File: config.mk
export PLATFORM = ihp-sg13g2
export DESIGN_NAME = dct16_row_sched_flat
export DESIGN_NICKNAME = d
export VERILOG_FILES = /design/src/rtl/dct16_row_sched_if.sv /design/src/rtl/dct16_row_sched.sv /design/src/flat_wrapper.sv
export SDC_FILE = /design/constraint.sdc
export NUM_CORES = 1
export LEC_CHECK = 0
export ABC_AREA = 1
export BUFFER_PORTS_ARGS = -buffer_cell sg13g2_buf_2
export CAP_MARGIN = 15
export CORE_ASPECT_RATIO = 0.9
export CORE_MARGIN = 25
export CORE_UTILIZATION = 47
export CTS_CLUSTER_DIAMETER = 30
export DETAILED_ROUTE_END_ITERATION = 10
export PLACE_DENSITY = 0.74
export REMOVE_ABC_BUFFERS = 1
export SLEW_MARGIN = 30
export SYNTH_ARGS = -nofsm -noshare
export SYNTH_HDL_FRONTEND = slang
export SYNTH_SLANG_ARGS = --single-unit
File: constraint.sdc
create_clock -name clk -period 1.35 [get_ports clk]
set_input_delay 0.0675 -clock clk [delete_from_list [all_inputs] [get_ports clk]]
set_output_delay 0.0675 -clock clk [all_outputs]
set_load 0.01 [all_outputs]
File: src/rtl/dct16_row_sched_if.sv
// Row handshake and tagged-output bundle between the DCT row producer/consumer and dct16_row_sched.
interface dct16_row_sched_if #(
   parameter int unsigned ROWS = 16
);
   localparam int unsigned RW = $clog2(ROWS);

   logic          in_valid;
   logic          in_ready;
   logic          abort;
   logic          out_afull;
   logic          core_load;
   logic          out_valid;
   logic [RW-1:0] out_row;
   logic          out_first;
   logic          out_last;
   logic          blk_done;
   logic          busy;
   logic [15:0]   blk_cnt;

   modport master (
      output in_valid, abort, out_afull,
      input  in_ready, core_load, out_valid, out_row, out_first, out_last,
             blk_done, busy, blk_cnt
   );

   modport slave (
      input  in_valid, abort, out_afull,
      output in_ready, core_load, out_valid, out_row, out_first, out_last,
             blk_done, busy, blk_cnt
   );
endinterface

File: src/rtl/dct16_row_sched.sv
// Row admission and result tagging for the 16-point DCT core: a tag pipeline matched to the
// core latency labels every core output with row index, block-boundary flags and a done pulse.
module dct16_row_sched #(
   parameter int unsigned LATENCY = 6,
   parameter int unsigned ROWS    = 16
) (
   input logic               clk,
   input logic               rst,
   dct16_row_sched_if.slave  bus
);
   localparam int unsigned RW = $clog2(ROWS);

   typedef enum logic [1:0] {
      S_IDLE  = 2'd0,
      S_RUN   = 2'd1,
      S_DRAIN = 2'd2
   } state_e;

   state_e               state_q, state_d;
   logic [RW-1:0]        wr_row_q, wr_row_d;
   logic [LATENCY-1:0]   tv_q, tv_d;
   logic [LATENCY-1:0]   tf_q, tf_d;
   logic [LATENCY-1:0]   tl_q, tl_d;
   logic [RW-1:0]        tr_q [LATENCY];
   logic [RW-1:0]        tr_d [LATENCY];
   logic                 blk_done_q, blk_done_d;
   logic                 busy_q, busy_d;
   logic [15:0]          blk_cnt_q, blk_cnt_d;
   logic                 ready_c;
   logic                 load_c;
   logic                 last_pend_c;

   // Admission is purely a function of abort/back-pressure; the core cannot stall later.
   always_comb begin
      ready_c = !bus.abort && !bus.out_afull;
      load_c  = bus.in_valid && ready_c;
   end

   assign bus.in_ready  = ready_c;
   assign bus.core_load = load_c;

   // Tag pipeline shifts every cycle; the final stage is the registered output.
   always_comb begin
      tv_d = '0;
      tf_d = '0;
      tl_d = '0;
      for (int k = 0; k < int'(LATENCY); k++) begin
         tr_d[k] = '0;
      end
      tv_d[0] = load_c;
      tr_d[0] = wr_row_q;
      tf_d[0] = (wr_row_q == '0);
      tl_d[0] = (wr_row_q == RW'(ROWS - 1));
      for (int k = 1; k < int'(LATENCY); k++) begin
         tv_d[k] = tv_q[k-1];
         tr_d[k] = tr_q[k-1];
         tf_d[k] = tf_q[k-1];
         tl_d[k] = tl_q[k-1];
      end
      if (bus.abort) begin
         tv_d = '0;
      end
      blk_done_d = tv_d[LATENCY-1] && tl_d[LATENCY-1];
   end

   // A last-of-block tag still upstream of the output stage keeps DRAIN alive.
   always_comb begin
      last_pend_c = 1'b0;
      for (int k = 0; k < int'(LATENCY) - 1; k++) begin
         last_pend_c = last_pend_c | (tv_q[k] & tl_q[k]);
      end
   end

   // Block state, write row counter, completion counter and busy.
   always_comb begin
      state_d   = state_q;
      wr_row_d  = wr_row_q;
      blk_cnt_d = blk_cnt_q + 16'(blk_done_q);
      if (bus.abort) begin
         state_d  = S_IDLE;
         wr_row_d = '0;
      end else if (load_c) begin
         wr_row_d = wr_row_q + RW'(1);
         state_d  = (wr_row_q == RW'(ROWS - 1)) ? S_DRAIN : S_RUN;
      end else if (state_q == S_DRAIN && blk_done_q && !last_pend_c) begin
         state_d = S_IDLE;
      end
      busy_d = (state_d != S_IDLE) || (|tv_d);
   end

   always_ff @(posedge clk) begin
      if (rst) begin
         state_q    <= S_IDLE;
         wr_row_q   <= '0;
         tv_q       <= '0;
         tf_q       <= '0;
         tl_q       <= '0;
         for (int k = 0; k < int'(LATENCY); k++) begin
            tr_q[k] <= '0;
         end
         blk_done_q <= 1'b0;
         busy_q     <= 1'b0;
         blk_cnt_q  <= '0;
      end else begin
         state_q    <= state_d;
         wr_row_q   <= wr_row_d;
         tv_q       <= tv_d;
         tf_q       <= tf_d;
         tl_q       <= tl_d;
         for (int k = 0; k < int'(LATENCY); k++) begin
            tr_q[k] <= tr_d[k];
         end
         blk_done_q <= blk_done_d;
         busy_q     <= busy_d;
         blk_cnt_q  <= blk_cnt_d;
      end
   end

   assign bus.out_valid = tv_q[LATENCY-1];
   assign bus.out_row   = tr_q[LATENCY-1];
   assign bus.out_first = tf_q[LATENCY-1];
   assign bus.out_last  = tl_q[LATENCY-1];
   assign bus.blk_done  = blk_done_q;
   assign bus.busy      = busy_q;
   assign bus.blk_cnt   = blk_cnt_q;
endmodule
File: src/flat_wrapper.sv
// flat-port wrapper written by rule: the top's interface ports become plain ports
module dct16_row_sched_flat 
#(
   parameter int unsigned LATENCY = 6,
   parameter int unsigned ROWS    = 16
)
  (clk, rst, bus_in_valid, bus_abort, bus_out_afull, bus_in_ready, bus_core_load, bus_out_valid, bus_out_row, bus_out_first, bus_out_last, bus_blk_done, bus_busy, bus_blk_cnt);
  dct16_row_sched_if #(.ROWS(ROWS)) bus_i ();
  input logic clk;
  input logic rst;
  input wire logic [$bits(bus_i.in_valid)-1:0] bus_in_valid;
  input wire logic [$bits(bus_i.abort)-1:0] bus_abort;
  input wire logic [$bits(bus_i.out_afull)-1:0] bus_out_afull;
  output wire logic [$bits(bus_i.in_ready)-1:0] bus_in_ready;
  output wire logic [$bits(bus_i.core_load)-1:0] bus_core_load;
  output wire logic [$bits(bus_i.out_valid)-1:0] bus_out_valid;
  output wire logic [$bits(bus_i.out_row)-1:0] bus_out_row;
  output wire logic [$bits(bus_i.out_first)-1:0] bus_out_first;
  output wire logic [$bits(bus_i.out_last)-1:0] bus_out_last;
  output wire logic [$bits(bus_i.blk_done)-1:0] bus_blk_done;
  output wire logic [$bits(bus_i.busy)-1:0] bus_busy;
  output wire logic [$bits(bus_i.blk_cnt)-1:0] bus_blk_cnt;
  assign bus_i.in_valid = bus_in_valid;
  assign bus_i.abort = bus_abort;
  assign bus_i.out_afull = bus_out_afull;
  assign bus_in_ready = bus_i.in_ready;
  assign bus_core_load = bus_i.core_load;
  assign bus_out_valid = bus_i.out_valid;
  assign bus_out_row = bus_i.out_row;
  assign bus_out_first = bus_i.out_first;
  assign bus_out_last = bus_i.out_last;
  assign bus_blk_done = bus_i.blk_done;
  assign bus_busy = bus_i.busy;
  assign bus_blk_cnt = bus_i.blk_cnt;
  dct16_row_sched #(.LATENCY(LATENCY), .ROWS(ROWS)) u_core (.clk(clk), .rst(rst), .bus(bus_i));
endmodule
Word level (Yosys, flattened, before mapping)
Memory sizes are Yosys's and may differ from the RTL's. Cells that the tools add are included.

Register bits after elaboration: 42. Bits in writable memories: 24. Input port bits: 5. Output and inout port bits: 27. Word-level logic and storage cells: 55. Memories: 1.

Memories: u_core.tr_q (words 6, width 4, rd ports 6, clocked after Yosys merged registers in 0, wr ports 6, line dct16_row_sched.sv:24) `logic [RW-1:0] tr_q [LATENCY];`.

Add/sub/neg operators: 2. Equality and inequality tests: 2. Multiplexer cells: 14. Bitwise gates (word level): 15. Reduce and logical (&&, ||, !) cells: 13.

Operators with widths (count): $mux W4 (6); $add A16 B1 Y16 (1); $or A1 B1 Y1 (10); $mux W2 (4); $mux W6 (1); $reduce_or A6 Y1 (1); $and A1 B1 Y1 (5); $logic_and A1 B1 Y1 (5); $add A4 B1 Y4 const B (1); $eq A4 B4 Y1 const B (1); $logic_not A4 Y1 (1); $logic_not A1 Y1 (3); $mux W1 (3); $eq A2 B2 Y1 const B (1); $reduce_bool A2 Y1 (1); $reduce_or A2 Y1 (1); $logic_or A1 B1 Y1 (1).

Depth between registers and ports, before layout
Gate-level depths: netlist of the first run.

Depth in word-level cells: 12. Depth in mapped cells: 10.

Worst setup path before layout of the first run
No wires, ideal clock.

Path kind: register to register. Start point: register u_core.blk_cnt_q[2], in the netlist u_core.bus.blk_cnt[2]. End point: register u_core.blk_cnt_q[15], in the netlist u_core.bus.blk_cnt[15]. Data arrival time: 1.309 ns. Data required time: 1.231 ns. Path slack: -0.078 ns. Cell stages (with the launch flop): 10. Buffers on the path: 0. Period minus slack after synthesis: 1.428 ns. Cells stage by stage: dfrbpq_1 > inv_8 > nor3_2 > nand4_1 > nor3_2 > nand4_1 > nor3_2 > nand3_1 > nand2b_2 > nor2b_2.

Cells in the longest elaborated chain, start to end: 1.

Ends and longest elaborated chain: from (decl) (line dct16_row_sched.sv:28) `logic [15:0] blk_cnt_q, blk_cnt_d;`; from (signal assigned) (line dct16_row_sched.sv:115) `blk_cnt_q <= blk_cnt_d;`; $add A16 B1 Y16 (line dct16_row_sched.sv:78) `blk_cnt_d = blk_cnt_q + 16'(blk_done_q);`.

No other way between the ends. A chain may end at the register's enable or synchronous reset.

Final worst setup path of the first run
Start point: register u_core.blk_cnt_q[0], in the netlist u_core.bus.blk_cnt[0]. End point: register u_core.blk_cnt_q[14], in the netlist u_core.bus.blk_cnt[14].

The elaborated chain is that of the path after synthesis.

==> impl_metrics.env, run 1 <==
export IMPL_fanout_violations=1
export IMPL_timing_worst_setup_path_type="flop to flop"
export IMPL_final_design_area_no_fill_mm2=0.00595
export IMPL_gpl_final_weighted_congestion=0.486
export IMPL_drt_pass1_iterations=4
export IMPL_number_of_buffers_added_by_the_clock_tree_synthesis_step=17
export IMPL_global_route_overflow_total=0
export IMPL_synth_top_cells_by_area="dfrbpq_1, nor2b_1, nor2_1, nor3_1, inv_1"
export IMPL_min_period_over_period_pct=101
export IMPL_leakage_uw=0.243
export IMPL_drv_slew=0
export IMPL_antennaDiodeCount=0
export IMPL_ant_nets=0
export IMPL_endpoint_kind="flop"
export IMPL_critPathRequiredTime_ns=1.55
export IMPL_sw_frac_of_total_pct=14.2
export IMPL_path_common_cell="nor3_2"
export IMPL_postRouteWirelength_um=6380
export IMPL_fp_coreArea_mm2=0.00932
export IMPL_port_buffers=31
export IMPL_synth_seq_cells=66
export IMPL_cts_htree_levels=4
export IMPL_die_area_mm2=0.0220
export IMPL_cts_tree="built"
export IMPL_fmax_ghz=0.734
export IMPL_place_area_mm2=0.00535
export IMPL_fin_nets=365
export IMPL_fillCellCount=456
export IMPL_finalWorstPathRequiredPeriod_ns=1.36
export IMPL_drive_gt1_share_pct=17.7
export IMPL_synthesis_area_per_instance_um2=20.2
export IMPL_vias_per_cell=4.45
export IMPL_share_of_synthesized_area_occupied_by_flip_flops_and_latches_pct=71.3
export IMPL_crit_path_max_incr_delay_ns=0.19
export IMPL_power_share_combinational_pct=1.7
export IMPL_internal_power_uw=3600
export IMPL_cts_reportedPaths_clkPinSlew_ns=0.03
export IMPL_via_count=1655
export IMPL_power_switching_uw=597
export IMPL_setup_violations=1
export IMPL_cp_data_arrival_time_ns=1.56
export IMPL_floorplan_initialDensity_pct=48.7
export IMPL_ctsLongestPathBuffers=2
export IMPL_timing_final_ws_setup_ns=-0.0117
export IMPL_synth_area_leader_cell="dfrbpq_1"
export IMPL_seq_power_share_pct=63.4
export IMPL_floorplan_io_pins=32
export IMPL_largest_net_degree_at_the_start_of_global_routing=17
export IMPL_drv_max_cap_violation_count=0
export IMPL_yosys_area_top_type_share_pct=71.3
export IMPL_numClockSinks=66
export IMPL_number_of_global_route_vias_before_repair=1686
export IMPL_p_per_area_mw_per_mm2=706
export IMPL_synth_cell_area_mm2=0.00454
export IMPL_min_path_type="input pin to flop"
export IMPL_antenna_violations_before_repair=0
export IMPL_worstPathMaxFanout=4
export IMPL_total_number_of_tap_cells=0
export IMPL_wl_per_cell_um=17.2
export IMPL_synth_warnings=2
export IMPL_crit_path_start_kind="flop"
export IMPL_path_delay_family="simple AND/OR/NAND/NOR gates"
export IMPL_hold_worst_slack_ns=0.0308
export IMPL_first_iter_violations=113
export IMPL_outcome="finished with violations"
export IMPL_pwr_share_clk_pct=34.9
export IMPL_timing_setup_tns_ns=-0.0117
export IMPL_mapped_cells=225
export IMPL_syn_to_final_growth_pct=31.1
export IMPL_worst_ir_drop_vdd_v=0.00430
export IMPL_drcViolationCount=0
export IMPL_cts_root_buffer_cell="buf_4"
export IMPL_post_dp_hpwl_um=4700
export IMPL_die_width_um=154
export IMPL_track_usage_pct=4.42
export IMPL_timing_slew_headroom_pct=92.3
export IMPL_worst_clock_skew_ns=0.00251
export IMPL_timing_final_hold_violations=0
export IMPL_dp_worst_setup_slack_ns=-0.0490
export IMPL_post_synth_num_cell_types=21
export IMPL_global_route_wire_length_before_repair_um=10400
export IMPL_rows=24
export IMPL_cp_num_buf_inv=2
export IMPL_die_height_um=143
export IMPL_grt_setup_unrepaired="yes"
export IMPL_violations_in_the_final_reports="max-fanout violations, negative setup slack"
export IMPL_worstMarginPinSlew_ns=0.192
export IMPL_worstPathCellList="nand2_2 > nor3_2 > nand4_1 > nor3_2 > nand4_1 > buf_2 > nor3_2 > buf_1 > and2_2 > nor2_2 > nor2_1"
export IMPL_worstSkewPairLatency_ns=0.32
export IMPL_crit_path_top_delay_cell="dfrbpq_2"
## through the flow
stage          cells  total power [µW]  utilization, %
2_1_floorplan    284              2720               -
3_3_place_gp     329              2750            57.4
3_5_place_dp     329              2750            57.4
4_1_cts          370              4230            63.6
5_1_grt          372              4350            63.8
6_report         372              4200            63.8
## worst paths after layout
check	startpoint	end	slack, ns	cells past startpoint
worst min register to register	u_core.tf_q[1]$_SDFF_PP0_	u_core.tf_q[2]$_SDFF_PP0_	0.26	1
worst min-delay path	bus_in_valid	u_core.tv_q[0]$_SDFF_PP0_	0.03	3
worst max-delay path	u_core.bus.blk_cnt[0]$_SDFF_PP0_	u_core.bus.blk_cnt[14]$_SDFF_PP0_	-0.01	11
worst max register to register	u_core.bus.blk_cnt[0]$_SDFF_PP0_	u_core.bus.blk_cnt[14]$_SDFF_PP0_	-0.01	11
## Yosys cell counts
cell,instances
dfrbpq_1,66
nor3_2,3
nor2b_2,1
nand2_2,1
a221oi_1,1
nor2b_1,34
nand2_1,12
nor3_1,19
buf_1,6
inv_2,1
nand3_1,4
o21ai_1,2
tiehi,1
nand4_1,4
nor4_1,1
nand2b_2,1
nor2_1,39
and2_1,1
inv_8,1
a21oi_1,3
inv_1,24
## layer usage
metal   vias up  wire [µm]  track usage [%]
Metal1      983          -                -
Metal2      654       3940             12.7
Metal3       18       2390             5.93
Metal4        0         47                0
Metal5        -          0                0
## flip-flops by register name (all words and copies together) (netlist names)
name,count
u_core.tv_q,6
u_core.state_q,2
u_core.tr_q,24
u_core.tl_q,6
u_core.bus.blk_done,1
u_core.tf_q,6
u_core.bus.busy,1
u_core.wr_row_q,4
u_core.bus.blk_cnt,16
## area by class of cell
type,instances,area [µm²],area share (%)
flip-flops and latches,66,3240,54.4
repair buffers,57,492,8.26
multi-input cells,126,1110,18.7
inverters,26,158,2.65
clock buffers,17,392,6.59
clock inverters,14,76.2,1.28
tie cells,66,479,8.05
## logic make-up (layout without fill, tap and decap cells)
logic type | after synthesis | count (layout) | synth area share [%]
buffers and inverters | 32 | 114 | 4.40
AO/OA/AOI/OAI | 6 | 6 | 1.32
other | 1 | 66 | 0.160
AND/OR/NAND/NOR | 120 | 120 | 22.9
flip-flops | 66 | 66 | 71.3
## timing repair
action	CTS	global route
hold buffers	3	0
hold endpoints to repair	3	0
endpoints found under the setup margin	3	7
resized for setup	2	7
pin swaps	0	2
setup buffers	7	5
## power groups by stage
stage | clock network [µW] | registers, µW | logic, µW
3_3_place_gp | 0 | 2690 | 62.6
2_1_floorplan | 0 | 2690 | 34.5
5_1_grt | 1600 | 2660 | 83.0
3_5_place_dp | 0 | 2690 | 63.8
4_1_cts | 1500 | 2660 | 69.3
6_report | 1470 | 2660 | 70.2
## worst register-to-register path: cells and delay by family (launching register included)
| family | cells | stage delay (ns) |
|---|---|---|
| buffers and inverters | 2 | 0.21 |
| flip-flops | 1 | 0.19 |
| AND/OR/NAND/NOR | 9 | 0.83 |
## layout by cell type (no fill, tap or decap), types with 4 or more instances in the layout
master	Yosys	routed
tiehi	1	66
dfrbpq_1	66	63
nor2_1	39	37
inv_1	24	37
nor2b_1	34	34
buf_2	0	33
buf_1	6	22
nor3_1	19	18
buf_8	0	16
nand2_1	12	12
nor3_2	3	4
nand4_1	4	4
nand3_1	4	4
(Power assumes the default switching activity.)
==> run 2: changes to the inputs <==
--- a/config.mk
+++ b/config.mk
@@ -8,12 +8,14 @@
 export ABC_AREA = 1
 export BUFFER_PORTS_ARGS = -buffer_cell sg13g2_buf_2
 export CAP_MARGIN = 15
+export CELL_PAD_IN_SITES_DETAIL_PLACEMENT = 1
+export CELL_PAD_IN_SITES_GLOBAL_PLACEMENT = 1
 export CORE_ASPECT_RATIO = 0.9
 export CORE_MARGIN = 25
-export CORE_UTILIZATION = 47
-export CTS_CLUSTER_DIAMETER = 30
+export CORE_UTILIZATION = 42
+export CTS_CLUSTER_DIAMETER = 100
 export DETAILED_ROUTE_END_ITERATION = 10
-export PLACE_DENSITY = 0.74
+export PLACE_DENSITY = 0.79
 export REMOVE_ABC_BUFFERS = 1
 export SLEW_MARGIN = 30
 export SYNTH_ARGS = -nofsm -noshare
==> run 2 against run 1 <==
Compared with the run above: clock skew rose by 0.0039 ns; flip-flop and latch count did not move; cell count rose by 1.3%; first-iteration DRC count fell by 27%; count of clock-buffer cells in the layout did not move; die area rose by 7.8%; via count rose by 3.1%; power rose by 0.66%; the run still ends with max-fanout violations, negative setup slack unresolved; critical path depth did not move.
==> impl_metrics.env, run 2 (same netlist as run 1, synthesis figures left out) <==
export IMPL_registers_top_by_ff_count="u_core.tr_q"
export IMPL_hold_depth=3
export IMPL_rr_worst_depth=11
export IMPL_fmax_ghz=0.694
export IMPL_final_cells=377
export IMPL_port_buffers=31
export IMPL_worstPathMaxFanout=4
export IMPL_timing_final_ws_setup_ns=-0.0920
export IMPL_crit_path_max_incr_delay_ns=0.19
export IMPL_layout_cells_most_common_list="tiehi, dfrbpq_1, nor2_1, inv_1, nor2b_1"
export IMPL_die_height_um=149
export IMPL_min_period_over_period_pct=107
export IMPL_first_iter_violations=83
export IMPL_setup_violations=3
export IMPL_worst_clock_skew_ns=0.00640
export IMPL_dp_cells=330
export IMPL_timing_setup_tns_ns=-0.219
export IMPL_antenna_violations_before_repair=0
export IMPL_die_area_mm2=0.0237
export IMPL_global_route_overflow_total=0
export IMPL_number_of_buffers_added_by_the_clock_tree_synthesis_step=17
export IMPL_outcome="finished with violations"
export IMPL_min_path_type="input pin to flop"
export IMPL_rows=25
export IMPL_drt_pass1_iterations=4
export IMPL_worstReg2RegEnd="u_core.bus.blk_cnt[14]$_SDFF_PP0_"
export IMPL_vias_per_cell=4.53
export IMPL_gpl_final_weighted_congestion=0.488
export IMPL_worstPathCellList="nand2_2 > nor3_2 > nand4_1 > buf_2 > nor3_2 > nand4_1 > nor3_2 > nand3_1 > buf_1 > nand2_2 > nor2_1"
export IMPL_endpoint="u_core.bus.blk_cnt[14]$_SDFF_PP0_"
export IMPL_crit_path_top_delay_cell="dfrbpq_2"
export IMPL_drv_max_cap_violation_count=0
export IMPL_cts_reportedPaths_clkPinSlew_ns=0.03
export IMPL_path_delay_family="simple AND/OR/NAND/NOR gates"
export IMPL_syn_to_final_growth_pct=32.6
export IMPL_timing_slew_headroom_pct=90.4
export IMPL_seq_power_share_pct=63.0
export IMPL_cts_root_buffer_cell="buf_4"
export IMPL_violations_in_the_final_reports="max-fanout violations, negative setup slack"
export IMPL_crit_path_start_kind="flop"
export IMPL_leakage_uw=0.261
export IMPL_pwr_share_clk_pct=35.3
export IMPL_worstMarginPinSlew_ns=0.240
export IMPL_via_count=1707
export IMPL_worst_ir_drop_vdd_v=0.00449
export IMPL_numClockSinks=66
export IMPL_layout_commonest_cell="tiehi"
export IMPL_number_of_global_route_vias_before_repair=1819
export IMPL_fanout_violations=1
export IMPL_fin_nets=370
export IMPL_cts_htree_levels=4
export IMPL_post_layout_total_power_uw=4230
export IMPL_path_common_cell="nor3_2"
export IMPL_floorplan_initialDensity_pct=44.1
export IMPL_timing_worst_setup_path_type="flop to flop"
export IMPL_critPathRequiredTime_ns=1.57
export IMPL_p_per_area_mw_per_mm2=702
export IMPL_global_route_wire_length_before_repair_um=11900
export IMPL_endpoint_kind="flop"
export IMPL_largest_net_degree_at_the_start_of_global_routing=17
export IMPL_floorplan_io_pins=32
export IMPL_startpoint_of_the_most_critical_register_to_register_path="u_core.bus.blk_done$_SDFF_PP0_"
export IMPL_finalWorstPathRequiredPeriod_ns=1.44
export IMPL_timing_final_hold_violations=0
export IMPL_fp_coreArea_mm2=0.0103
export IMPL_drcViolationCount=0
export IMPL_sw_frac_of_total_pct=14.8
export IMPL_cts_tree="built"
export IMPL_total_number_of_tap_cells=0
export IMPL_grt_setup_unrepaired="yes"
export IMPL_post_dp_hpwl_um=5300
export IMPL_r2r_setup_slack_ns=-0.09
export IMPL_internal_power_uw=3600
export IMPL_track_usage_pct=4.56
export IMPL_power_share_combinational_pct=1.7
export IMPL_cp_data_arrival_time_ns=1.66
export IMPL_antennaDiodeCount=0
export IMPL_worstSkewPairLatency_ns=0.33
export IMPL_drive_gt1_share_pct=19.1
export IMPL_cp_num_buf_inv=2
export IMPL_drv_slew=0
export IMPL_power_switching_uw=624
export IMPL_timing_critical_path_from="u_core.bus.blk_done$_SDFF_PP0_"
export IMPL_ctsLongestPathBuffers=2
export IMPL_die_width_um=160
export IMPL_largest_register_ffs=24
export IMPL_wl_per_cell_um=19.5
export IMPL_postRouteWirelength_um=7360
export IMPL_cp_depth=11
export IMPL_ant_nets=0
-- run 2: cell count changes in the layout (fill, tap and decap cells not counted), sizes merged --
cell / before / now
buf: 72 / 77
-- run 2: metrics by stage --
stage	area, µm²	util (%)	hold WS [ns]	setup WS (ns)
5_1_grt	6020	58.4	0.0415	-0.172
3_5_place_dp	5360	52.0	0.249	-0.116
2_1_floorplan	4970	-	0.120	-0.0782
6_report	6020	58.4	0.0493	-0.0920
3_3_place_gp	5360	52.0	0.248	-0.0180
4_1_cts	5990	58.2	0.0318	-0.0619
-- run 2: power groups by stage --
stage,Combinational [µW],Clock (µW),Sequential (µW)
3_3_place_gp,63.8,0,2690
4_1_cts,69.1,1530,2660
5_1_grt,85.1,1610,2660
6_report,72.7,1490,2660
3_5_place_dp,65.1,0,2690
2_1_floorplan,34.5,0,2690
-- run 2: metal layers --
metal,wire length (µm),up-vias,global-route usage [%]
Metal5,0,-,0
Metal4,7,0,0
Metal3,2700,2,6.23
Metal2,4660,716,12.8
Metal1,-,989,-
-- run 2: how the worst min path moves through the flow --
stage / startpoint / to / slack [ns]
final: bus_in_valid / u_core.tv_q[0]$_SDFF_PP0_ / 0.05
after floorplan: rst / u_core.bus.busy$_SDFF_PP0_ / 0.12
after global placement: u_core.tr_q[0][8]$_SDFF_PP0_ / u_core.tr_q[0][12]$_SDFF_PP0_ / 0.25
after global routing: bus_in_valid / u_core.tv_q[0]$_SDFF_PP0_ / 0.04
after CTS: bus_in_valid / u_core.tv_q[0]$_SDFF_PP0_ / 0.03
after detailed placement: u_core.tr_q[0][8]$_SDFF_PP0_ / u_core.tr_q[0][12]$_SDFF_PP0_ / 0.25
-- run 2: final cells by class --
class / count / area [µm²]
Fill cell: 668 / 4280
Sequential cell: 66 / 3240
Multi-Input combinational cell: 126 / 1140
Timing Repair Buffer: 62 / 528
Tie cell: 66 / 479
Clock buffer: 17 / 392
Inverter: 26 / 160
Clock inverter: 14 / 76.2
-- run 2: worst min-delay path: cells and delay by family --
kind                   cells  cell delay [ns]
buffers and inverters      1             0.06
and+or+nand+nor            2             0.22
-- run 2: timing repair --
| item | in CTS | in global routing |
|---|---|---|
| hold buffers | 2 | 0 |
| setup buffers | 16 | 6 |
| gates resized for setup | 5 | 10 |
| hold endpoints to repair | 4 | 0 |
| endpoints found under the setup margin | 3 | 11 |
| pin swaps | 5 | 7 |
==> run 3: changes to the inputs <==
--- a/config.mk
+++ b/config.mk
@@ -6,16 +6,17 @@
 export NUM_CORES = 1
 export LEC_CHECK = 0
 export ABC_AREA = 1
-export BUFFER_PORTS_ARGS = -buffer_cell sg13g2_buf_2
 export CAP_MARGIN = 15
 export CELL_PAD_IN_SITES_DETAIL_PLACEMENT = 1
 export CELL_PAD_IN_SITES_GLOBAL_PLACEMENT = 1
 export CORE_ASPECT_RATIO = 0.9
 export CORE_MARGIN = 25
-export CORE_UTILIZATION = 42
+export CORE_UTILIZATION = 44
 export CTS_CLUSTER_DIAMETER = 100
 export DETAILED_ROUTE_END_ITERATION = 10
-export PLACE_DENSITY = 0.79
+export DONT_BUFFER_PORTS = 1
+export PLACE_DENSITY = 0.78
+export RECOVER_POWER = 100
 export REMOVE_ABC_BUFFERS = 1
 export SLEW_MARGIN = 30
 export SYNTH_ARGS = -nofsm -noshare
==> constraint.sdc (replaced) <==
create_clock -name clk -period 1.35 [get_ports clk]
set_input_delay 0.135 -clock clk [delete_from_list [all_inputs] [get_ports clk]]
set_output_delay 0.135 -clock clk [all_outputs]
set_load 0.01 [all_outputs]
==> run 3 against run 2 <==
Compared with the run above: the run ends with negative hold slack, max-fanout violations unresolved; highest routed layer unchanged; sequential share of layout area rose by 2.7 points; power fell by 0.39%; critical path type unchanged; count of clock-buffer cells in the layout did not move.
==> impl_metrics.env, run 3 (same netlist as run 1, synthesis figures left out) <==
export IMPL_power_share_combinational_pct=1.6
export IMPL_metal4_wirelength_um=16
export IMPL_final_design_area_no_fill_mm2=0.00572
export IMPL_worst_clock_skew_ns=0.00536
export IMPL_floorplan_initialDensity_pct=45.1
export IMPL_post_dp_hpwl_um=4870
export IMPL_global_route_wire_length_before_repair_um=11100
export IMPL_grt_setup_unrepaired="yes"
export IMPL_min_period_over_period_pct=99.6
export IMPL_fmax_ghz=0.744
export IMPL_internal_power_uw=3600
export IMPL_outcome="finished with violations"
export IMPL_crit_path_max_incr_delay_ns=0.22
export IMPL_cts_htree_levels=4
export IMPL_first_iter_violations=66
export IMPL_timing_final_hold_violations=1
export IMPL_timing_worst_setup_path_type="flop to flop"
export IMPL_registers_top_by_ff_count="u_core.tr_q"
export IMPL_wl_per_cell_um=20.2
export IMPL_cp_data_arrival_time_ns=1.55
export IMPL_antenna_violations_before_repair=0
export IMPL_ant_nets=0
export IMPL_cts_tree="built"
export IMPL_fp_coreArea_mm2=0.0101
export IMPL_floorplan_io_pins=32
export IMPL_via_count=1595
export IMPL_final_cells=345
export IMPL_path_delay_family="simple AND/OR/NAND/NOR gates"
export IMPL_layout_cells_most_common_list="tiehi, dfrbpq_1, nor2_1, inv_1, nor2b_1"
export IMPL_worstSkewPairLatency_ns=0.33
export IMPL_storage_element_area_mm2=0.00324
export IMPL_hold_worst_slack_ns=-0.00205
export IMPL_die_width_um=157
export IMPL_vias_per_cell=4.62
export IMPL_cp_num_buf_inv=3
export IMPL_antennaDiodeCount=0
export IMPL_p_per_area_mw_per_mm2=735
export IMPL_die_height_um=146
export IMPL_gpl_final_weighted_congestion=0.507
export IMPL_path_common_cell="nor3_2"
export IMPL_violations_in_the_final_reports="negative hold slack, max-fanout violations"
export IMPL_numClockSinks=66
export IMPL_fin_nets=338
export IMPL_crit_path_start_kind="flop"
export IMPL_rr_worst_depth=11
export IMPL_leakage_uw=0.262
export IMPL_pwr_share_clk_pct=35.1
export IMPL_worst_ir_drop_vdd_v=0.00515
export IMPL_cts_root_buffer_cell="buf_4"
export IMPL_ctsLongestPathBuffers=2
export IMPL_syn_to_final_growth_pct=26.1
export IMPL_finalWorstPathRequiredPeriod_ns=1.34
export IMPL_number_of_buffers_added_by_the_clock_tree_synthesis_step=17
export IMPL_seq_power_share_pct=63.2
export IMPL_track_usage_pct=4.43
export IMPL_postRouteWirelength_um=6970
export IMPL_min_path_type="input pin to flop"
export IMPL_timing_final_ws_setup_ns=0.00594
export IMPL_global_route_overflow_total=0
export IMPL_drcViolationCount=0
export IMPL_largest_net_degree_at_the_start_of_global_routing=48
export IMPL_dp_cells=297
export IMPL_critPathRequiredTime_ns=1.55
export IMPL_final_util_pct=56.8
export IMPL_cts_reportedPaths_clkPinSlew_ns=0.03
export IMPL_die_area_mm2=0.0230
export IMPL_port_buffers=0
export IMPL_metal3WireLength_um=2530
export IMPL_drv_max_cap_violation_count=0
export IMPL_hold_depth=3
export IMPL_layout_commonest_cell="tiehi"
export IMPL_cp_depth=11
export IMPL_drt_pass1_iterations=4
export IMPL_power_switching_uw=609
export IMPL_crit_path_top_delay_cell="dfrbpq_2"
export IMPL_drive_gt1_share_pct=9.28
export IMPL_place_area_mm2=0.00506
export IMPL_number_of_global_route_vias_before_repair=1705
export IMPL_dp_worst_setup_slack_ns=-0.0182
export IMPL_fillCellCount=656
export IMPL_sw_frac_of_total_pct=14.5
export IMPL_setup_violations=0
export IMPL_rows=25
export IMPL_worstPathMaxFanout=3
export IMPL_worstMarginPinSlew_ns=0.237
export IMPL_fanout_violations=1
export IMPL_detail_route_wirelength_metal2_um=4420
export IMPL_drv_slew=0
export IMPL_largest_register_ffs=24
export IMPL_endpoint_kind="flop"
export IMPL_total_number_of_tap_cells=0
export IMPL_multiInputGateArea_mm2=0.00110
export IMPL_worstPathCellList="inv_8 > nor3_2 > nand4_1 > nor3_2 > nand4_1 > buf_2 > nor3_2 > buf_2 > and2_1 > nor2_1 > nor2_1"
export IMPL_timing_slew_headroom_pct=90.6
[run 3: layout make-up]
type / count / area share [%]
Clock buffer: 17 / 6.85
Clock inverter: 14 / 1.33
Inverter: 26 / 2.73
Multi-Input combinational cell: 126 / 19.3
Sequential cell: 66 / 56.6
Tie cell: 66 / 8.37
Timing Repair Buffer: 30 / 4.85
[run 3: worst register-to-register path, stage delays in order (launching register included)]
cell,delay [ns]
dfrbpq_2,0.22
inv_8,0.03
nor3_2,0.09
nand4_1,0.14
nor3_2,0.11
nand4_1,0.11
buf_2,0.11
nor3_2,0.10
buf_2,0.11
and2_1,0.10
nor2_1,0.04
nor2_1,0.06
[run 3: repair_timing]
item / in CTS / in global routing
endpoints found under the hold margin: 51 / 1
pin swaps: 0 / 1
setup buffers: 1 / 2
cloned: 0 / 0
endpoints found under the setup margin: 2 / 5
hold buffers: 5 / 1
resized for setup: 1 / 4
[run 3: power by group through the flow]
stage | registers, µW | logic [µW] | clock network (µW)
after floorplan | 2690 | 34.5 | 0
after global placement | 2690 | 39.0 | 0
after detailed placement | 2690 | 40.4 | 0
after CTS | 2660 | 58.7 | 1510
after global routing | 2660 | 80.5 | 1610
final | 2660 | 69.2 | 1480
[run 3: final timing paths]
check                                      end                        startpoint  slack (ns)
max          u_core.bus.blk_cnt[14]$_SDFF_PP0_  u_core.bus.blk_cnt[2]$_SDFF_PP0_       0.006
min          u_core.bus.blk_cnt[14]$_SDFF_PP0_                               rst      -0.002
max reg2reg  u_core.bus.blk_cnt[14]$_SDFF_PP0_  u_core.bus.blk_cnt[2]$_SDFF_PP0_       0.006
min reg2reg          u_core.tf_q[1]$_SDFF_PP0_         u_core.tf_q[0]$_SDFF_PP0_        0.25
[run 3: layer usage]
metal | up-vias | GRT usage [%] | share of wire [%]
Metal1 | 922 | - | -
Metal2 | 665 | 12.4 | 63
Metal3 | 8 | 5.97 | 36
Metal4 | 0 | 0 | 0.23
Metal5 | - | 0 | 0
[run 3: metrics by stage]
step / power (µW) / TNS, ns / hold slack, ns
2_1_floorplan: 2720 / -0.107 / 0.188
3_3_place_gp: 2730 / 0 / 0.212
3_5_place_dp: 2730 / -0.0182 / 0.216
4_1_cts: 4230 / -0.00414 / 0.000342
5_1_grt: 4350 / -0.500 / 0.00282
6_report: 4210 / 0 / -0.00205
